The PDK used here is ASAP7 with modified .lib files: the timing, capacitance and power values were changed, while the .lef, .gds and wire RC files are unchanged. All results below are for the modified .lib, and differ from what the original PDK gives.

File: src/rtl/vga_timing_pkg.sv
// Shared 640x480@60 raster constants for the timing generator and the renderers.
package vga_timing_pkg;

  localparam int unsigned VGA_H_DISPLAY = 640;
  localparam int unsigned VGA_H_FRONT   = 16;
  localparam int unsigned VGA_H_SYNC    = 96;
  localparam int unsigned VGA_H_BACK    = 48;
  localparam int unsigned VGA_V_DISPLAY = 480;
  localparam int unsigned VGA_V_BOTTOM  = 10;
  localparam int unsigned VGA_V_SYNC    = 2;
  localparam int unsigned VGA_V_TOP     = 33;

  localparam int unsigned VGA_H_TOTAL =
      VGA_H_DISPLAY + VGA_H_FRONT + VGA_H_SYNC + VGA_H_BACK;
  localparam int unsigned VGA_V_TOTAL =
      VGA_V_DISPLAY + VGA_V_BOTTOM + VGA_V_SYNC + VGA_V_TOP;

  localparam logic SYNC_ACTIVE_LOW = 1'b0;

  localparam int unsigned POS_W = 10;

endpackage

File: src/rtl/sync_delay_line.sv
// Enable-gated shift register with async active-low reset to a per-bit value.
module sync_delay_line #(
  parameter int unsigned      Width    = 3,
  parameter int unsigned      Depth    = 0,
  parameter logic [Width-1:0] ResetVal = '0
) (
  input  logic             clk,
  input  logic             rst_n,
  input  logic             ena,
  input  logic [Width-1:0] din,
  output logic [Width-1:0] dout
);

  if (Depth == 0) begin : g_bypass
    logic unused_ctrl;
    assign unused_ctrl = ^{clk, rst_n, ena};
    assign dout = din;
  end else begin : g_pipe
    logic [Width-1:0] stage_q [Depth];

    always_ff @(posedge clk or negedge rst_n) begin
      if (!rst_n) begin
        for (int i = 0; i < int'(Depth); i++) begin
          stage_q[i] <= ResetVal;
        end
      end else if (ena) begin
        stage_q[0] <= din;
        for (int i = 1; i < int'(Depth); i++) begin
          stage_q[i] <= stage_q[i-1];
        end
      end
    end

    assign dout = stage_q[Depth-1];
  end

endmodule

File: src/rtl/vga_timing_gen.sv
// Raster counters, registered sync/enable/strobe decode and frame counter for the VGA path.
module vga_timing_gen
  import vga_timing_pkg::*;
#(
  parameter int unsigned H_DISPLAY   = VGA_H_DISPLAY,
  parameter int unsigned H_FRONT     = VGA_H_FRONT,
  parameter int unsigned H_SYNC      = VGA_H_SYNC,
  parameter int unsigned H_BACK      = VGA_H_BACK,
  parameter int unsigned V_DISPLAY   = VGA_V_DISPLAY,
  parameter int unsigned V_BOTTOM    = VGA_V_BOTTOM,
  parameter int unsigned V_SYNC      = VGA_V_SYNC,
  parameter int unsigned V_TOP       = VGA_V_TOP,
  parameter logic        SYNC_ACTIVE = SYNC_ACTIVE_LOW,
  parameter int unsigned PIPE_DLY    = 0
) (
  input  logic        clk,
  input  logic        rst_n,
  input  logic        ena,
  output logic [9:0]  hpos,
  output logic [9:0]  vpos,
  output logic        hsync,
  output logic        vsync,
  output logic        display_on,
  output logic        line_start,
  output logic        frame_start,
  output logic        frame_tick,
  output logic [15:0] frame_count,
  output logic        hsync_d,
  output logic        vsync_d,
  output logic        display_on_d
);

  localparam int unsigned H_TOTAL = H_DISPLAY + H_FRONT + H_SYNC + H_BACK;
  localparam int unsigned V_TOTAL = V_DISPLAY + V_BOTTOM + V_SYNC + V_TOP;

  if (H_TOTAL > 1024 || V_TOTAL > 1024) begin : g_bad_total
    $error("vga_timing_gen: H_TOTAL/V_TOTAL must not exceed 1024");
  end
  if (PIPE_DLY > 7) begin : g_bad_dly
    $error("vga_timing_gen: PIPE_DLY must be in 0..7");
  end

  localparam logic [POS_W-1:0] H_LAST   = POS_W'(H_TOTAL - 1);
  localparam logic [POS_W-1:0] V_LAST   = POS_W'(V_TOTAL - 1);
  localparam logic [POS_W-1:0] H_VIS    = POS_W'(H_DISPLAY);
  localparam logic [POS_W-1:0] V_VIS    = POS_W'(V_DISPLAY);
  localparam logic [POS_W-1:0] HS_FIRST = POS_W'(H_DISPLAY + H_FRONT);
  localparam logic [POS_W-1:0] HS_LAST  = POS_W'(H_DISPLAY + H_FRONT + H_SYNC - 1);
  localparam logic [POS_W-1:0] VS_FIRST = POS_W'(V_DISPLAY + V_BOTTOM);
  localparam logic [POS_W-1:0] VS_LAST  = POS_W'(V_DISPLAY + V_BOTTOM + V_SYNC - 1);

  logic [POS_W-1:0] hpos_q, vpos_q, hpos_d, vpos_d;
  logic             hsync_q, vsync_q, display_on_q;
  logic             hsync_n, vsync_n, display_on_n;
  logic             line_start_q, frame_start_q, frame_tick_q;
  logic             line_start_n, frame_start_n, frame_tick_n;
  logic [15:0]      frame_count_q;
  // Distinguishes the reset-parked position from a genuine end of frame.
  logic             started_q;

  always_comb begin
    hpos_d = hpos_q + POS_W'(1);
    vpos_d = vpos_q;
    if (hpos_q == H_LAST) begin
      hpos_d = '0;
      vpos_d = (vpos_q == V_LAST) ? '0 : vpos_q + POS_W'(1);
    end

    // Decode from the next position so the registered flags line up with hpos/vpos.
    hsync_n       = (hpos_d >= HS_FIRST && hpos_d <= HS_LAST) ? SYNC_ACTIVE : ~SYNC_ACTIVE;
    vsync_n       = (vpos_d >= VS_FIRST && vpos_d <= VS_LAST) ? SYNC_ACTIVE : ~SYNC_ACTIVE;
    display_on_n  = (hpos_d < H_VIS) && (vpos_d < V_VIS);
    line_start_n  = (hpos_d == '0);
    frame_start_n = line_start_n && (vpos_d == '0);
    frame_tick_n  = line_start_n && (vpos_d == V_VIS);
  end

  always_ff @(posedge clk or negedge rst_n) begin
    if (!rst_n) begin
      hpos_q        <= H_LAST;
      vpos_q        <= V_LAST;
      hsync_q       <= ~SYNC_ACTIVE;
      vsync_q       <= ~SYNC_ACTIVE;
      display_on_q  <= 1'b0;
      line_start_q  <= 1'b0;
      frame_start_q <= 1'b0;
      frame_tick_q  <= 1'b0;
      frame_count_q <= '0;
      started_q     <= 1'b0;
    end else if (ena) begin
      hpos_q        <= hpos_d;
      vpos_q        <= vpos_d;
      hsync_q       <= hsync_n;
      vsync_q       <= vsync_n;
      display_on_q  <= display_on_n;
      line_start_q  <= line_start_n;
      frame_start_q <= frame_start_n;
      frame_tick_q  <= frame_tick_n;
      started_q     <= 1'b1;
      if (frame_start_n && started_q) begin
        frame_count_q <= frame_count_q + 16'd1;
      end
    end
  end

  assign hpos        = hpos_q;
  assign vpos        = vpos_q;
  assign hsync       = hsync_q;
  assign vsync       = vsync_q;
  assign display_on  = display_on_q;
  assign line_start  = line_start_q;
  assign frame_start = frame_start_q;
  assign frame_tick  = frame_tick_q;
  assign frame_count = frame_count_q;

  localparam logic [2:0] DLY_RESET = {~SYNC_ACTIVE, ~SYNC_ACTIVE, 1'b0};

  logic [2:0] dly_out;

  sync_delay_line #(
    .Width    (3),
    .Depth    (PIPE_DLY),
    .ResetVal (DLY_RESET)
  ) u_sync_delay_line (
    .clk   (clk),
    .rst_n (rst_n),
    .ena   (ena),
    .din   ({hsync_q, vsync_q, display_on_q}),
    .dout  (dly_out)
  );

  assign {hsync_d, vsync_d, display_on_d} = dly_out;

endmodule

File: config.mk
export PLATFORM = asap7
export DESIGN_NAME = vga_timing_gen
export DESIGN_NICKNAME = d
export VERILOG_FILES = /design/src/rtl/vga_timing_pkg.sv /design/src/rtl/sync_delay_line.sv /design/src/rtl/vga_timing_gen.sv
export SDC_FILE = /design/constraint.sdc
export NUM_CORES = 1
export LEC_CHECK = 0
export BUFFER_PORTS_ARGS = -buffer_cell BUFx2_ASAP7_75t_R
export CAP_MARGIN = 20
export CELL_PAD_IN_SITES_DETAIL_PLACEMENT = 0
export CELL_PAD_IN_SITES_GLOBAL_PLACEMENT = 1
export CORE_MARGIN = 3
export CORE_UTILIZATION = 30
export CORNER = WC
export CTS_CLUSTER_SIZE = 16
export DETAILED_ROUTE_END_ITERATION = 16
export GPL_ROUTABILITY_DRIVEN = 0
export PLACE_DENSITY = 0.58
export SYNTH_ARGS = -nofsm -noshare
export SYNTH_HDL_FRONTEND = slang
export SYNTH_HIERARCHICAL = 1
export SYNTH_MINIMUM_KEEP_SIZE = 0
export SYNTH_SLANG_ARGS = --single-unit
export WC_NLDM_LIB_FILES = /design/modified/asap7sc7p5t_AO_RVT_SS_nldm_211120.lib /design/modified/asap7sc7p5t_INVBUF_RVT_SS_nldm_220122.lib /design/modified/asap7sc7p5t_OA_RVT_SS_nldm_211120.lib /design/modified/asap7sc7p5t_SIMPLE_RVT_SS_nldm_211120.lib /design/modified/asap7sc7p5t_SEQ_RVT_SS_nldm_220123.lib
File: constraint.sdc
# times in ps, capacitances in fF
create_clock -name clk -period 1589 [get_ports clk]
set_clock_uncertainty 10 [all_clocks]
set_input_delay 397.25 -clock clk [delete_from_list [all_inputs] [get_ports clk]]
set_output_delay 397.25 -clock clk [all_outputs]
set_load 3 [all_outputs]
File: asap7_excerpts/config.mk
# Excerpt of asap7/config.mk
# The design's config.mk overrides what is set with ?=.
export DONT_USE_CELLS          = *x1p*_ASAP7* *xp*_ASAP7*
export DONT_USE_CELLS          += SDF* ICG*
export PLACE_DENSITY ?= 0.60
export MIN_ROUTING_LAYER       ?= M2
export MIN_CLK_ROUTING_LAYER   ?= M4
export MAX_ROUTING_LAYER       ?= M7
File: asap7_excerpts/tech.lef
# Excerpt of asap7/lef/asap7_tech_1x_201209.lef
LAYER M1
  TYPE ROUTING ;
  DIRECTION VERTICAL ;
  PITCH 0.036 ;
  WIDTH 0.018 ;
END M1
LAYER M2
  TYPE ROUTING ;
  DIRECTION HORIZONTAL ;
  WIDTH 0.018 ;
  PITCH 0.045 0.036 ;
END M2
LAYER M3
  TYPE ROUTING ;
  DIRECTION VERTICAL ;
  PITCH 0.036 ;
  WIDTH 0.018 ;
END M3
LAYER M4
  TYPE ROUTING ;
  DIRECTION HORIZONTAL ;
  PITCH 0.048 ;
  WIDTH 0.024 ;
END M4
LAYER M5
  TYPE ROUTING ;
  DIRECTION VERTICAL ;
  PITCH 0.048 ;
  WIDTH 0.024 ;
END M5
LAYER M6
  TYPE ROUTING ;
  DIRECTION HORIZONTAL ;
  PITCH 0.064 ;
  WIDTH 0.032 ;
END M6
LAYER M7
  TYPE ROUTING ;
  DIRECTION VERTICAL ;
  PITCH 0.064 ;
  WIDTH 0.032 ;
  TYPE ROUTING ;
  DIRECTION VERTICAL ;
END M7
# Excerpt of asap7/lef/asap7sc7p5t_28_R_1x_220121a.lef
SITE asap7sc7p5t
  CLASS CORE ;
  SIZE 0.054 BY 0.270 ;
END asap7sc7p5t
File: asap7_excerpts/setRC.tcl
# Excerpt of asap7/setRC.tcl
# kohm/um and fF/um, for estimates until the routed wires are extracted.
set_layer_rc -layer M2 -resistance 4.62311E-02 -capacitance 1.84542E-01
set_layer_rc -layer M3 -resistance 3.63251E-02 -capacitance 1.53955E-01
set_layer_rc -layer M4 -resistance 2.03083E-02 -capacitance 1.89434E-01
set_layer_rc -layer M5 -resistance 1.93005E-02 -capacitance 1.71593E-01
set_layer_rc -layer M6 -resistance 1.18619E-02 -capacitance 1.76146E-01
set_layer_rc -layer M7 -resistance 1.25311E-02 -capacitance 1.47030E-01
set_wire_rc -signal -resistance 3.23151E-02 -capacitance 1.73323E-01
set_wire_rc -clock -resistance 5.13971E-02 -capacitance 1.44549E-01
File: asap7_excerpts/modified/cells.lib
/* Modified .lib (not the original ASAP7 values) */
/* An excerpt, not the whole library; the values are the modified ones that the flow read. Cells:
   for some kinds of gate, the type with the most total area after synthesis of the first run. Some
   cells of the worst setup path after synthesis of the first run are included. Delay tables are
   given for some arcs of that path, cut to the rows and columns near its slews and loads. Where
   several tables fit an arc's edges, the slowest sets its delay; tables that set no delay on this
   path are left out. The other tables are samples, cut to their first index points. Units and
   nominal conditions, the same in each file, are given once. Other cells, attributes and tables are
   omitted. */
/* /design/modified/asap7sc7p5t_AO_RVT_SS_nldm_211120.lib (modified) */
library (asap7sc7p5t_AO_RVT_SS_nldm_211120) {
  delay_model : table_lookup;
  capacitive_load_unit (1,ff);
  leakage_power_unit : "1pW";
  time_unit : "1ps";
  voltage_unit : "1V";
  input_threshold_pct_fall : 50;
  input_threshold_pct_rise : 50;
  nom_voltage : 0.63;
  output_threshold_pct_fall : 50;
  output_threshold_pct_rise : 50;
  slew_lower_threshold_pct_fall : 10;
  slew_lower_threshold_pct_rise : 10;
  slew_upper_threshold_pct_fall : 90;
  slew_upper_threshold_pct_rise : 90;
  lu_table_template (delay_template_7x7_x1) {
    variable_1 : input_net_transition;
    variable_2 : total_output_net_capacitance;
  }
  cell (AO21x1_ASAP7_75t_R) {
    area : 0.08748;
    leakage_power () {
      value : 574.405;
    }
    pin (Y) {
      direction : output;
      function : "(A1 * A2) + (B)";
    }
    pin (A1) {
      direction : input;
      capacitance : 0.560812;
    }
    pin (A2) {
      direction : input;
      capacitance : 0.575795;
    }
    pin (B) {
      direction : input;
      capacitance : 0.576764;
    }
  }
  cell (AO221x1_ASAP7_75t_R) {
    area : 0.1458;
    pin (Y) {
      direction : output;
      function : "(A1 * A2) + (B1 * B2) + (C)";
      timing () {
        related_pin : "C";
        timing_sense : positive_unate;
        timing_type : combinational;
        when : "(A1 * !A2 * B1 * !B2)";
        cell_fall (delay_template_7x7_x1) {
          index_1 ("10, 20");
          index_2 ("0.72, 1.44");
          values ( \
            "27.9038, 31.2901", \
            "29.2482, 32.6331" \
          );
        }
      }
    }
    pin (A1) {
      direction : input;
      capacitance : 0.476499;
    }
    pin (A2) {
      direction : input;
      capacitance : 0.441088;
    }
    pin (B1) {
      direction : input;
      capacitance : 0.527185;
    }
    pin (B2) {
      direction : input;
      capacitance : 0.491656;
    }
    pin (C) {
      direction : input;
      capacitance : 0.488206;
    }
  }
}
/* /design/modified/asap7sc7p5t_INVBUF_RVT_SS_nldm_220122.lib (modified) */
library (asap7sc7p5t_INVBUF_RVT_SS_nldm_211120) {
  lu_table_template (delay_template_7x7_x1) {
    variable_1 : input_net_transition;
    variable_2 : total_output_net_capacitance;
  }
  cell (BUFx2_ASAP7_75t_R) {
    area : 0.0729;
    leakage_power () {
      value : 773.219;
    }
    pin (Y) {
      direction : output;
      function : "A";
      timing () {
        related_pin : "A";
        timing_sense : positive_unate;
        timing_type : combinational;
        cell_fall (delay_template_7x7_x1) {
          index_1 ("10, 20");
          index_2 ("2.88, 5.76, 11.52, 23.04");
          values ( \
            "22.0834, 27.2254, 36.635, 54.8974", \
            "24.4445, 29.5797, 39.006, 57.2872" \
          );
        }
      }
    }
    pin (A) {
      direction : input;
      capacitance : 0.460915;
    }
  }
  cell (INVx1_ASAP7_75t_R) {
    area : 0.04374;
    leakage_power () {
      value : 374.794;
    }
    pin (Y) {
      direction : output;
      function : "!A";
      timing () {
        related_pin : "A";
        timing_sense : negative_unate;
        timing_type : combinational;
        cell_fall (delay_template_7x7_x1) {
          index_1 ("5, 10, 20");
          index_2 ("1.44, 2.88, 5.76");
          values ( \
            "9.31176, 14.888, 26.0165", \
            "10.78, 16.4091, 27.5273", \
            "13.8106, 19.407, 30.5754" \
          );
        }
      }
    }
    pin (A) {
      direction : input;
      capacitance : 0.503526;
    }
  }
}
/* /design/modified/asap7sc7p5t_OA_RVT_SS_nldm_211120.lib (modified) */
library (asap7sc7p5t_OA_RVT_SS_nldm_211120) {
  lu_table_template (delay_template_7x7_x1) {
    variable_1 : input_net_transition;
    variable_2 : total_output_net_capacitance;
  }
  cell (OAI21x1_ASAP7_75t_R) {
    area : 0.11664;
    leakage_power () {
      value : 916.421;
    }
    pin (Y) {
      direction : output;
      function : "(!A1 * !A2) + (!B)";
      timing () {
        related_pin : "A1";
        timing_sense : negative_unate;
        timing_type : combinational;
        cell_rise (delay_template_7x7_x1) {
          index_1 ("5, 10, 20");
          index_2 ("0.72, 1.44");
          values ( \
            "10.5785, 13.8518", \
            "11.566, 14.8238", \
            "13.6839, 16.9499" \
          );
        }
      }
    }
    pin (A1) {
      direction : input;
      capacitance : 1.10022;
    }
    pin (A2) {
      direction : input;
      capacitance : 0.935573;
    }
    pin (B) {
      direction : input;
      capacitance : 1.24929;
    }
  }
}
/* /design/modified/asap7sc7p5t_SIMPLE_RVT_SS_nldm_211120.lib (modified) */
library (asap7sc7p5t_SIMPLE_RVT_SS_nldm_211120) {
  lu_table_template (delay_template_7x7_x1) {
    variable_1 : input_net_transition;
    variable_2 : total_output_net_capacitance;
  }
  power_lut_template (power_template_7x7_x1) {
    variable_1 : input_transition_time;
    variable_2 : total_output_net_capacitance;
  }
  cell (AND2x2_ASAP7_75t_R) {
    area : 0.08748;
    leakage_power () {
      value : 1174.4;
    }
    pin (Y) {
      direction : output;
      function : "(A * B)";
      timing () {
        related_pin : "A";
        timing_sense : positive_unate;
        timing_type : combinational;
        cell_rise (delay_template_7x7_x1) {
          index_1 ("5, 10");
          index_2 ("1.44, 2.88, 5.76");
          values ( \
            "20.9654, 25.1692, 32.5733", \
            "22.0219, 26.2236, 33.6329" \
          );
        }
      }
    }
    pin (A) {
      direction : input;
      capacitance : 0.487771;
    }
    pin (B) {
      direction : input;
      capacitance : 0.534523;
    }
  }
  cell (NAND2x1_ASAP7_75t_R) {
    area : 0.08748;
    leakage_power () {
      value : 530.348;
    }
    pin (Y) {
      direction : output;
      function : "(!A) + (!B)";
      timing () {
        related_pin : "A";
        timing_sense : negative_unate;
        timing_type : combinational;
        cell_rise (delay_template_7x7_x1) {
          index_1 ("5, 10");
          index_2 ("0.72, 1.44");
          values ( \
            "14.9452, 19.6842", \
            "16.5869, 21.3665" \
          );
        }
      }
    }
    pin (A) {
      direction : input;
      capacitance : 1.04514;
    }
    pin (B) {
      direction : input;
      capacitance : 1.04462;
    }
  }
  cell (NOR2x1_ASAP7_75t_R) {
    area : 0.08748;
    leakage_power () {
      value : 554.537;
    }
    pin (Y) {
      direction : output;
      function : "(!A * !B)";
    }
    pin (A) {
      direction : input;
      capacitance : 0.874391;
    }
    pin (B) {
      direction : input;
      capacitance : 0.888758;
    }
  }
  cell (NOR3x1_ASAP7_75t_R) {
    area : 0.16038;
    pin (Y) {
      direction : output;
      function : "(!A * !B * !C)";
      timing () {
        related_pin : "C";
        timing_sense : negative_unate;
        timing_type : combinational;
        cell_rise (delay_template_7x7_x1) {
          index_1 ("10, 20, 40");
          index_2 ("1.44, 2.88, 5.76");
          values ( \
            "18.4671, 25.6137, 39.8252", \
            "20.4805, 27.6201, 41.8547", \
            "23.5839, 30.9093, 45.1643" \
          );
        }
      }
    }
    pin (A) {
      direction : input;
      capacitance : 1.15008;
    }
    pin (B) {
      direction : input;
      capacitance : 1.11484;
    }
    pin (C) {
      direction : input;
      capacitance : 1.07288;
    }
  }
  cell (OR3x1_ASAP7_75t_R) {
    area : 0.08748;
    leakage_power () {
      value : 672.974;
    }
    pin (Y) {
      direction : output;
      function : "(A) + (B) + (C)";
      internal_power () {
        related_pin : "C";
        rise_power (power_template_7x7_x1) {
          index_1 ("5, 10");
          index_2 ("0.72, 1.44, 2.88");
          values ( \
            "0.103947, 0.107676, 0.110617", \
            "0.10187, 0.105599, 0.108738" \
          );
        }
      }
    }
    pin (A) {
      direction : input;
      capacitance : 0.439343;
    }
    pin (B) {
      direction : input;
      capacitance : 0.408722;
    }
    pin (C) {
      direction : input;
      capacitance : 0.409139;
    }
  }
  cell (OR5x1_ASAP7_75t_R) {
    area : 0.11664;
    pin (Y) {
      direction : output;
      function : "(A) + (B) + (C) + (D) + (E)";
      timing () {
        related_pin : "E";
        timing_sense : positive_unate;
        timing_type : combinational;
        cell_fall (delay_template_7x7_x1) {
          index_1 ("5, 10");
          index_2 ("0.72, 1.44, 2.88");
          values ( \
            "60.0433, 66.0706, 75.5857", \
            "61.0317, 67.0615, 76.5807" \
          );
        }
      }
    }
    pin (A) {
      direction : input;
      capacitance : 0.386446;
    }
    pin (B) {
      direction : input;
      capacitance : 0.347791;
    }
    pin (C) {
      direction : input;
      capacitance : 0.346555;
    }
    pin (D) {
      direction : input;
      capacitance : 0.347579;
    }
    pin (E) {
      direction : input;
      capacitance : 0.377336;
    }
  }
  cell (TIEHIx1_ASAP7_75t_R) {
    area : 0.04374;
    leakage_power () {
      value : 0.767394;
    }
    pin (H) {
      direction : output;
      function : "1";
    }
  }
  cell (XNOR2x2_ASAP7_75t_R) {
    area : 0.16038;
    leakage_power () {
      value : 2099.17;
    }
    pin (Y) {
      direction : output;
      function : "(A * B) + (!A * !B)";
      timing () {
        related_pin : "B";
        timing_sense : positive_unate;
        timing_type : combinational;
        when : "A";
        cell_rise (delay_template_7x7_x1) {
          index_1 ("10, 20, 40");
          index_2 ("1.44, 2.88");
          values ( \
            "26.6413, 31.3409", \
            "29.2089, 33.8974", \
            "34.6535, 39.3135" \
          );
        }
      }
      internal_power () {
        related_pin : "B";
        when : "!A";
        rise_power (power_template_7x7_x1) {
          index_1 ("5, 10");
          index_2 ("1.44, 2.88, 5.76");
          values ( \
            "0.652812, 0.662126, 0.671142", \
            "0.646839, 0.655956, 0.665007" \
          );
        }
      }
    }
    pin (A) {
      direction : input;
      capacitance : 0.956322;
    }
    pin (B) {
      direction : input;
      capacitance : 0.910318;
    }
  }
}
/* /design/modified/asap7sc7p5t_SEQ_RVT_SS_nldm_220123.lib (modified) */
library (asap7sc7p5t_SEQ_RVT_SS_nldm_220123) {
  lu_table_template (delay_template_7x7) {
    variable_1 : input_net_transition;
    variable_2 : total_output_net_capacitance;
  }
  power_lut_template (passive_power_template_7x1) {
    variable_1 : input_transition_time;
  }
  cell (DFFASRHQNx1_ASAP7_75t_R) {
    area : 0.37908;
    leakage_power () {
      value : 2722.99;
    }
    pin (QN) {
      direction : output;
      function : "IQN";
      timing () {
        related_pin : "CLK";
        timing_sense : non_unate;
        timing_type : rising_edge;
        cell_rise (delay_template_7x7) {
          index_1 ("5, 10, 20");
          index_2 ("0.72, 1.44, 2.88");
          values ( \
            "82.1981, 91.0607, 105.757", \
            "84.2059, 93.0845, 107.776", \
            "88.2588, 97.1459, 111.839" \
          );
        }
      }
    }
    pin (CLK) {
      direction : input;
      capacitance : 0.416623;
      internal_power () {
        when : "(!D * !RESETN * !SETN * !QN)";
        rise_power (passive_power_template_7x1) {
          index_1 ("5, 10");
          values ( \
            "0.218636, 0.217017" \
          );
        }
      }
    }
    pin (D) {
      direction : input;
      capacitance : 0.506699;
    }
    pin (RESETN) {
      direction : input;
      capacitance : 0.675864;
    }
    pin (SETN) {
      direction : input;
      capacitance : 0.985354;
    }
    ff (IQN,IQNN) {
      clear : "!SETN";
      clocked_on : "CLK";
      next_state : "!D";
      preset : "!RESETN";
    }
  }
}
The following results are with the modified .lib, not the original.
# Cells and area after synthesis of the first run, for the excerpt's cell types
[synth_cells_by_type]
columns = ["cell_type", "n", "total_area_um2"]
rows = [
  ["DFFASRHQNx1", 43, 16.300],
  ["XNOR2x2", 18, 2.887],
  ["OR3x1", 26, 2.274],
  ["INVx1", 44, 1.925],
  ["BUFx2", 17, 1.239],
  ["OAI21x1", 9, 1.050],
  ["AO21x1", 11, 0.962],
  ["NAND2x1", 10, 0.875],
  ["OR5x1", 7, 0.816],
  ["NOR2x1", 9, 0.787],
  ["AND2x2", 6, 0.525],
  ["NOR3x1", 2, 0.321],
  ["AO221x1", 1, 0.146],
  ["TIEHIx1", 1, 0.044],
  ["other types (14)", 68, 7.465],
  ["all cells", 272, 37.616],
]

# Slew, load and delay along the worst setup path after synthesis of the first run
# OpenSTA, ideal clock, no wires.
[synth_path_start]
kind = "input port to flip-flop"
input_arrival_ps = 397.2
[synth_path_arcs]
columns = ["cell_type", "pins", "edges", "input_transition_ps", "fanout", "load_fF", "cell_delay_ps"]
rows = [
  ["INVx1", "A -> Y", "rise -> fall", 0.0, 4, 1.70, 8.8],
  ["OR2x2", "B -> Y", "fall -> fall", 15.3, 1, 0.49, 28.9],
  ["AO221x1", "C -> Y", "fall -> fall", 11.5, 1, 0.38, 26.5],
  ["OR5x1", "E -> Y", "fall -> fall", 9.7, 1, 0.53, 59.4],
  ["BUFx3", "A -> Y", "fall -> fall", 20.5, 8, 3.33, 22.4],
  ["BUFx2", "A -> Y", "fall -> fall", 12.2, 10, 7.96, 31.3],
  ["NOR3x1", "C -> Y", "fall -> rise", 30.0, 2, 1.76, 23.6],
  ["XNOR2x2", "B -> Y", "rise -> rise", 38.9, 1, 0.51, 31.3],
]
[synth_capture]
t_arrival_ps = 629.6
t_required_ps = 1542.5
slack_ps = 912.8

The following results are with the modified .lib, not the original.
==> flow_summary.toml, run 1 <==
[sta]
slew_viol_final = 0
tightest_slew_ps = 218
hold_viol = 0
worst_hold_slack_ps = 72.8
fin_tns_setup_ps = 0
period_share_pct = 52.3
final-setup-viol-count = 0
rsz0062_at_grt = "no"
slew_headroom_pct = 31.8
fin_crit_ps = 831
fmax_mhz = 1200

[layout]
design.final.nets = 348
num-fill-cells = 650
diodes = 0
areaGrowthSynthToFinish_pct = 18.7
drive_above_1_share_pct = 28.3

[setup_path]
crit_slowest_cell = "OR5x1"
crit_family = "simple AND/OR/NAND/NOR gates"
cp-end-kind = "register"
worst-path-max-fanout = 22
worstPathBufferInverterCount = 2
startpoint = "ena"
start_kind = "input pin"
rr_startpoint = "hpos[4]"
crit_type = "in -> reg"
crit_path_cell_trace = "BUFx2 -> INVx1 -> OR2x2 -> AO221x1 -> OR5x1 -> OR3x1 -> XNOR2x2"
cpPeakStageDelay_ps = 125
cp.required_ps = 1601
worstPathArrival_ps = 843

[synth]
synthArstFlopShare_pct = 100
ys.flop_type = "DFFASRHQNx1"
netlist_area_um2 = 37.6
yosysUniqueCellTypes = 28
synth_area_leaders = "DFFASRHQNx1 43%, XNOR2x2 7.7%, OR3x1 6.0%"
post-synth-top-area-cell = "DFFASRHQNx1"
yosysWarnings = 33
synthTopCellsByCount = "44 x INVx1, 43 x DFFASRHQNx1, 26 x OR3x1, 18 x XNOR2x2, 17 x BUFx2"
synth_seq_cells = 43
syn_avg_cell_area_um2 = 0.138
yosysMostFrequentCell = "INVx1"
synthCells = 272
synth_top_area_share_pct = 43.3
seq_area_frac_synth_pct = 43.3

[clock_tree]
cts_buffers = 5
cts_tree = "built"
cts-resized-gates = 0
clkTransAtPathRegs_ps = 26
clk_latency_ps = 53
cts_hold_buf = 0
cts_setup_buffers = 0
cts_buffer_depth = 2
cts_root_buffer = "BUFx4"
htree_levels = 2
clock_sinks = 43

[power]
powerDensity_mw_per_mm2 = 1980
leakage_nw = 220
ir_drop_mv = 0.563
p_total_w = 0.0000882

[worst_hold_path]
min_path_type = "reg -> reg"
min_from = "frame_tick"

[floorplan]
pin_count = 48
num_rows = 40
fp.dieW_um = 17.2
die_h_um = 17.2
die_area_um2 = 296
initial_core_util_pct = 31.3
core_area_um2 = 120

[placed_design]
hpwl_um = 638
portBuffers = 47

[route]
wl_m2_um = 335
wl_m3_um = 402
dr.pass1.iters = 4
num_vias = 2584
wirelength_um = 831
first_iter_violations = 61
drc = 0
ant_nets = 0
dr_wl_m4_um = 66
wl_per_cell_um = 1.95
viasPerCell = 6.07

[run_status]
status = "complete, no violations"

[global_route]
grt_max_degree = 44
grt_pass1_wl_um = 1290
grt_use_total_pct = 3.38
overflow = 0
grt_pass1_vias = 2425

[flow_run]
maxCapViolations = 0
## kinds of logic after synthesis
| group | after synthesis | share of synthesized area (%) |
|---|---|---|
| buf+inv | 67 | 10.2 |
| compound gates | 40 | 11.4 |
| other cells | 1 | 0.116 |
| xor+xnor | 22 | 9.53 |
| flops | 43 | 43.3 |
| simple gates | 99 | 25.4 |
## layer usage
metal  part of all wire [%]  track usage [%]
M5                      3.1            0.893
M4                      7.9             1.75
M7                        0                0
M3                       48             6.74
M2                       40             7.05
M6                        0                0
## cell usage in the layout, fill, tap and decap left out, types with 2 or more instances in the layout
cell type    synthesis  final
NOR3x1               2      2
XNOR2x1              4      4
DFFASRHQNx1         43     43
INVx1               44     44
TIEHIx1              1     43
OA21x2               9      9
AND5x1               2      2
AND2x2               6      6
OR2x2               10     10
AO21x1              11     11
NOR2x1               9      9
AOI21x1              7      7
AND3x1               6      6
NAND3x1              3      3
AND4x1               5      5
NAND2x1             10     10
AOI22x1              2      2
BUFx2               17     47
OR3x1               26     26
OAI21x1              9      9
OR4x1               13     13
OR5x1                7      7
XNOR2x2             18     18
BUFx4                0      5
## report_power, final
part | switching [W] | internal, W | leakage [nW]
Sequential | 0.00000581 | 0.0000277 | 72.5
Combinational | 0.0000155 | 0.0000195 | 139
Clock | 0.00000883 | 0.0000106 | 9.19
Total | 0.0000302 | 0.0000578 | 220
## metrics by stage
stage | cells | cell area [um^2] | utilization (%) | worst slack [ps]
2_1_floorplan | 314 | 39.5 | - | 913
3_3_place_gp | 418 | 43.3 | 36.0 | 698
3_5_place_dp | 418 | 43.3 | 36.0 | 692
4_1_cts | 426 | 44.7 | 37.2 | 757
5_1_grt | 426 | 44.7 | 37.2 | 746
6_report | 426 | 44.7 | 37.2 | 758
## worst reg2reg max path, stage delays in order, from the launching register on
cell	delay, ps
DFFASRHQNx1	135
OR5x1	94
OR3x1	89
OR5x1	80
AO221x1	30
OR5x1	125
OR3x1	63
XNOR2x2	36
## state kept, by name, indices dropped and copies added (netlist names)
register     count
display_on       1
frame_count     16
frame_start      1
frame_tick       1
hpos            10
hsync            1
line_start       1
started_q        1
vpos            10
vsync            1
## final cells by class
type	count	area [um^2]	share of cell area (%)
Tie cell	43	1.88	4.21
Sequential cell	43	16.3	36.5
Clock inverter	2	0.408	0.914
Tap cell	80	2.33	5.22
Timing Repair Buffer	47	3.43	7.67
Clock buffer	6	0.948	2.12
Multi-Input combinational cell	161	17.4	39.0
Inverter	44	1.92	4.31
## worst paths after layout
kind                             endpoint  slack, ps  depth (start not counted)
setup / recovery           frame_count[2]        758                          7
hold / removal                 frame_tick         73                          1
setup reg to reg           frame_count[2]        895                          7
hold reg to reg                frame_tick         73                          1
max in group asynchronous         hpos[8]       1104                          1
min in group asynchronous         vpos[0]        352                          1
(Power assumes the default switching activity.)
==> run 2: changes to the inputs <==
--- a/config.mk
+++ b/config.mk
@@ -5,6 +5,7 @@
 export SDC_FILE = /design/constraint.sdc
 export NUM_CORES = 1
 export LEC_CHECK = 0
+export ABC_AREA = 1
 export BUFFER_PORTS_ARGS = -buffer_cell BUFx2_ASAP7_75t_R
 export CAP_MARGIN = 20
 export CELL_PAD_IN_SITES_DETAIL_PLACEMENT = 0
@@ -15,7 +16,7 @@
 export CTS_CLUSTER_SIZE = 16
 export DETAILED_ROUTE_END_ITERATION = 16
 export GPL_ROUTABILITY_DRIVEN = 0
-export PLACE_DENSITY = 0.58
+export PLACE_DENSITY = 0.59
 export SYNTH_ARGS = -nofsm -noshare
 export SYNTH_HDL_FRONTEND = slang
 export SYNTH_HIERARCHICAL = 1
==> constraint.sdc (replaced) <==
# times in ps, capacitances in fF
create_clock -name clk -period 750 [get_ports clk]
set_clock_uncertainty 10 [all_clocks]
set_input_delay 187.5 -clock clk [delete_from_list [all_inputs] [get_ports clk]]
set_output_delay 187.5 -clock clk [all_outputs]
set_load 3 [all_outputs]
The following results are with the modified .lib, not the original.
==> flow_summary.toml, run 2 <==
[setup_path]
worst-path-max-fanout = 10
cp.required_ps = 762
start_kind = "register"
rr_startpoint = "vpos[6]"
crit_family = "simple AND/OR/NAND/NOR gates"
worstPathArrival_ps = 499
cp-end-kind = "register"
ff2ff_path_depth = 11
startpoint = "vpos[6]"
worstPathBufferInverterCount = 1
cpPeakStageDelay_ps = 158
crit_type = "reg -> reg"
crit_slowest_cell = "DFFASRHQNx1"
crit_cells = 11
crit_path_cell_trace = "AND2x2 -> NAND2x1 -> NOR2x1 -> AND2x4 -> INVx2 -> OAI21x1 -> AOI21x1 -> NOR3x2 -> AND3x1 -> AND2x4 -> AOI21x1"

[power]
leakage_nw = 297
combinationalPowerShare_pct = 48.7
internal-power_w = 0.000103
ir_drop_mv = 1.02
clkPwrFrac_pct = 17.4
p_switching_w = 0.0000710
swShare_pct = 40.8
powerDensity_mw_per_mm2 = 3240
seqPwrFrac_pct = 33.9

[worst_hold_path]
min_from = "vsync"
min_path_cells = 1
min_path_type = "reg -> reg"

[synth]
synth_area_leaders = "DFFASRHQNx1 35%, AOI21x1 12%, NOR2x1 6.4%"
synth_top_area_share_pct = 35.1
yosysWarnings = 33
ys.flop_type = "DFFASRHQNx1"
synthCells = 344
seq_area_frac_synth_pct = 35.1
netlist_area_um2 = 46.4
yosysUniqueCellTypes = 38
synthTopCellsByCount = "46 x AOI21x1, 43 x DFFASRHQNx1, 43 x INVx1, 34 x NOR2x1, 30 x AND3x1"
syn_avg_cell_area_um2 = 0.135
synth_seq_cells = 43
yosysMostFrequentCell = "AOI21x1"
post-synth-top-area-cell = "DFFASRHQNx1"
synthArstFlopShare_pct = 100

[sta]
slew_viol_final = 0
fmax_mhz = 2050
slew_headroom_pct = 32.8
tightest_slew_ps = 215
rsz0062_at_grt = "no"
final-setup-viol-count = 0
hold_viol = 0
fin_crit_ps = 487
fin_tns_setup_ps = 0
period_share_pct = 64.9

[layout]
num-fill-cells = 780
multi_input_area_um2 = 25.8
design.final.nets = 432
final_common_cell = "BUFx2"
fin_area_um2 = 53.8
areaGrowthSynthToFinish_pct = 15.9
diodes = 0
drive_above_1_share_pct = 32.6
largest_reg_flops = 16
layout_common_cells = "48 x BUFx2, 46 x AOI21x1, 43 x INVx1, 43 x DFFASRHQNx1, 43 x TIEHIx1"
seqCellArea_um2 = 16.3

[route]
viasPerCell = 6.10
wl_m3_um = 502
dr.pass1.iters = 4
drc = 0
ant_nets = 0
wl_per_cell_um = 1.99
first_iter_violations = 34
routed.top_layer = "M5"
wirelength_um = 1030
wl_m2_um = 423
dr_wl_m4_um = 84
num_vias = 3171

[floorplan]
core_area_um2 = 150
fp.dieW_um = 18.4
initial_core_util_pct = 30.9
num_rows = 45
pin_count = 48
die_h_um = 18.4
die_area_um2 = 340

[clock_tree]
clkTransAtPathRegs_ps = 25
clock_sinks = 43
clk_latency_ps = 53
cts_setup_buffers = 0
cts_hold_buf = 0
htree_levels = 2
cts-resized-gates = 0
cts_tree = "built"
cts_buffers = 5
cts_root_buffer = "BUFx4"
cts_buffer_depth = 2

[global_route]
grt_pass1_vias = 3032
grt_use_total_pct = 3.77
grt_max_degree = 44
grt_pass1_wl_um = 1650
overflow = 0

[placed_design]
dpl_cell_area_um2 = 53.1
hpwl_um = 815
portBuffers = 47

[flow_run]
maxCapViolations = 0

[run_status]
status = "complete, no violations"
## run 2: worst reg2reg max path, stage by stage (launching register included)
cell and delay (ps):
DFFASRHQNx1 158, AND2x2 48, NAND2x1 17, NOR2x1 19, AND2x4 24, INVx2 9, OAI21x1 10, AOI21x1 19
NOR3x2 26, AND3x1 59, AND2x4 45, AOI21x1 13
## run 2: path summary, 6_finish.rpt
path	endpoint	slack [ps]
max	frame_count[2]	263
min	vsync	73
max reg2reg	frame_count[2]	263
min reg2reg	vsync	73
max in group asynchronous	hpos[8]	470
min in group asynchronous	frame_count[4]	148
## run 2: layout make-up
class	instances	area share, %
multi-input cells	228	47.9
flip-flops and latches	43	30.3
clock buffers	6	1.08
tie cells	43	3.49
inverters	59	5.31
clock inverters	2	0.325
well taps	90	4.88
repair buffers	49	6.69
## run 2: cells by family after synthesis
group	Yosys count	synth area share, %
compound gates	84	20.9
xor+xnor	17	5.94
buf+inv	72	9.23
flops	43	35.1
other cells	1	0.0942
simple gates	127	28.7
## run 2: power by group through the flow
stage / sequential (W) / clock (W) / combinational [W]
floorplan: 0.0000582 / 0 / 0.0000722
global placement: 0.0000600 / 0 / 0.0000863
detailed placement: 0.0000600 / 0 / 0.0000862
CTS: 0.0000592 / 0.0000315 / 0.0000864
global route: 0.0000598 / 0.0000332 / 0.0000898
finish: 0.0000590 / 0.0000303 / 0.0000849
## run 2: metrics by stage
| step | utilization, % | cells | worst slack, ps | hold WS [ps] | total power, W |
|---|---|---|---|---|---|
| 2_1_floorplan | - | 386 | 328 | 68.5 | 0.000130 |
| 3_3_place_gp | 35.3 | 512 | 250 | 72.3 | 0.000146 |
| 3_5_place_dp | 35.3 | 512 | 247 | 73.8 | 0.000146 |
| 4_1_cts | 35.8 | 520 | 259 | 73.6 | 0.000177 |
| 5_1_grt | 35.8 | 520 | 243 | 75.0 | 0.000183 |
| 6_report | 35.8 | 520 | 263 | 72.9 | 0.000174 |
## run 2: layer usage
layer  global-route usage (%)  vias to the layer above
M3                       7.37                       94
M1                          -                     1235
M6                          0                        0
M5                      0.910                        0
M7                          0                        -
M2                       8.11                     1813
M4                       1.95                       29
==> run 3: changes to the inputs <==
--- a/config.mk
+++ b/config.mk
@@ -5,7 +5,7 @@
 export SDC_FILE = /design/constraint.sdc
 export NUM_CORES = 1
 export LEC_CHECK = 0
-export ABC_AREA = 1
+export ABC_AREA = 0
 export BUFFER_PORTS_ARGS = -buffer_cell BUFx2_ASAP7_75t_R
 export CAP_MARGIN = 20
 export CELL_PAD_IN_SITES_DETAIL_PLACEMENT = 0
@@ -16,7 +16,7 @@
 export CTS_CLUSTER_SIZE = 16
 export DETAILED_ROUTE_END_ITERATION = 16
 export GPL_ROUTABILITY_DRIVEN = 0
-export PLACE_DENSITY = 0.59
+export PLACE_DENSITY = 0.58
 export SYNTH_ARGS = -nofsm -noshare
 export SYNTH_HDL_FRONTEND = slang
 export SYNTH_HIERARCHICAL = 1
==> constraint.sdc (replaced) <==
# times in ps, capacitances in fF
create_clock -name clk -period 465 [get_ports clk]
set_clock_uncertainty 10 [all_clocks]
set_input_delay 116.25 -clock clk [delete_from_list [all_inputs] [get_ports clk]]
set_output_delay 116.25 -clock clk [all_outputs]
set_load 3 [all_outputs]
The following results are with the modified .lib, not the original.
==> flow_summary.toml, run 3 (synthesis gave the netlist of run 1 again) <==
[run_status]
status = "finished with violations"
violations = "negative setup slack"

[layout]
largest_reg_flops = 16
diodes = 0
num-fill-cells = 656
drive_above_1_share_pct = 39.6
final_common_cell = "BUFx3"
layout_common_cells = "52 x BUFx3, 47 x BUFx2, 44 x INVx1"
fin_cells = 484
areaGrowthSynthToFinish_pct = 34.0
design.final.nets = 406

[sta]
slew_viol_final = 0
fmax_mhz = 1940
fin_crit_ps = 516
slew_headroom_pct = 63.0
rsz0062_at_grt = "yes"
final-setup-viol-count = 17
period_share_pct = 111
worst_hold_slack_ps = 50.4
worst_slack_ps = -51.2
hold_viol = 0
tightest_slew_ps = 118

[route]
first_iter_violations = 47
viasPerCell = 5.80
drc = 0
wl_per_cell_um = 1.83
wirelength_um = 884
wl_m3_um = 417
dr.pass1.iters = 4
wl_m2_um = 345
num_vias = 2808
dr_wl_m4_um = 100
ant_nets = 0

[floorplan]
die_area_um2 = 296
core_area_um2 = 120
num_rows = 40
fp.dieW_um = 17.2
pin_count = 48
die_h_um = 17.2
initial_core_util_pct = 31.3

[global_route]
grt_pass1_vias = 2677
grt_max_degree = 24
grt_use_total_pct = 3.59
grt_pass1_wl_um = 1380
overflow = 0

[clock_tree]
htree_levels = 2
cts_tree = "built"
clock_sinks = 43
cts_buffer_depth = 2
cts_root_buffer = "BUFx4"
cts_buffers = 5
clkTransAtPathRegs_ps = 26
clk_latency_ps = 52

[setup_path]
cp-end-kind = "register"
worstPathArrival_ps = 527
crit_type = "reg -> reg"
start_kind = "register"
cpPeakStageDelay_ps = 101
cp_common_cell = "OR5x1"
crit_path_cell_trace = "OR5x1 -> OR3x1 -> BUFx3 -> OR3x1 -> AO21x1 -> OR5x1 -> BUFx6f -> OR5x1 -> XNOR2x1"
worst-path-max-fanout = 10
worst-r2r-setup-slack_ps = -51
crit_slowest_cell = "DFFASRHQNx1"
crit_family = "simple AND/OR/NAND/NOR gates"
worstPathBufferInverterCount = 2
cp.required_ps = 476

[power]
leakage_nw = 277
p_total_w = 0.000349
powerDensity_mw_per_mm2 = 6910
ir_drop_mv = 3.08

[placed_design]
portBuffers = 47
dp_slack_ps = -63.4
hpwl_um = 700
dp_cells = 468

[worst_hold_path]
min_path_type = "in -> async"

[flow_run]
maxCapViolations = 0
## run 3: worst reg2reg max path: stages, from the launching register on
cell	delay [ps]
DFFASRHQNx1	101
OR5x1	71
OR3x1	50
BUFx3	22
OR3x1	40
AO21x1	23
OR5x1	64
BUFx6f	22
OR5x1	67
XNOR2x1	16
## run 3: worst paths after layout
check | start | end | depth (start not counted)
setup / recovery | hpos[0] | frame_count[11] | 9
hold / removal | rst_n | vpos[4] | 1
setup reg to reg | hpos[0] | frame_count[11] | 9
hold reg to reg | hsync | hsync | 1
max in group asynchronous | rst_n | frame_count[6] | 2
min in group clk | hsync | hsync | 1
## run 3: layout make-up
cell class	count	area, um^2	area share, %
multi-input combinational	161	17.7	35.0
sequential	43	16.3	32.3
timing repair buffer	105	8.85	17.6
tap	80	2.33	4.63
inverter	44	1.92	3.82
tie	43	1.88	3.73
clock buffer	7	1.39	2.75
clock inverter	1	0.0729	0.145
## run 3: stage by stage
step           TNS, ps  utilization [%]  instance area, um^2
2_1_floorplan    -1235                -                 39.5
3_3_place_gp      -589             40.0                 48.0
3_5_place_dp      -732             40.0                 48.0
4_1_cts           -618             41.6                 50.0
5_1_grt           -746             42.0                 50.4
6_report          -585             42.0                 50.4
## run 3: what timing repair did
action | 4_1_cts | 5_1_grt
hold buffers | 0 | 0
resized for setup | 3 | 4
setup buffers | 4 | 7
setup endpoints to repair | 17 | 20
pin swaps | 8 | 6
## run 3: per-layer routing
metal | global-route usage (%) | share of wire (%)
M5 | 0.746 | 2.3
M6 | 0 | 0
M2 | 7.55 | 39
M4 | 2.32 | 11
M3 | 6.88 | 47
M7 | 0 | 0
## run 3: report_power, final
| part | internal (W) | switching (W) | total, W |
|---|---|---|---|
| registers | 0.0000947 | 0.00000839 | 0.000103 |
| logic | 0.0000927 | 0.0000712 | 0.000164 |
| clock network | 0.0000528 | 0.0000286 | 0.0000814 |
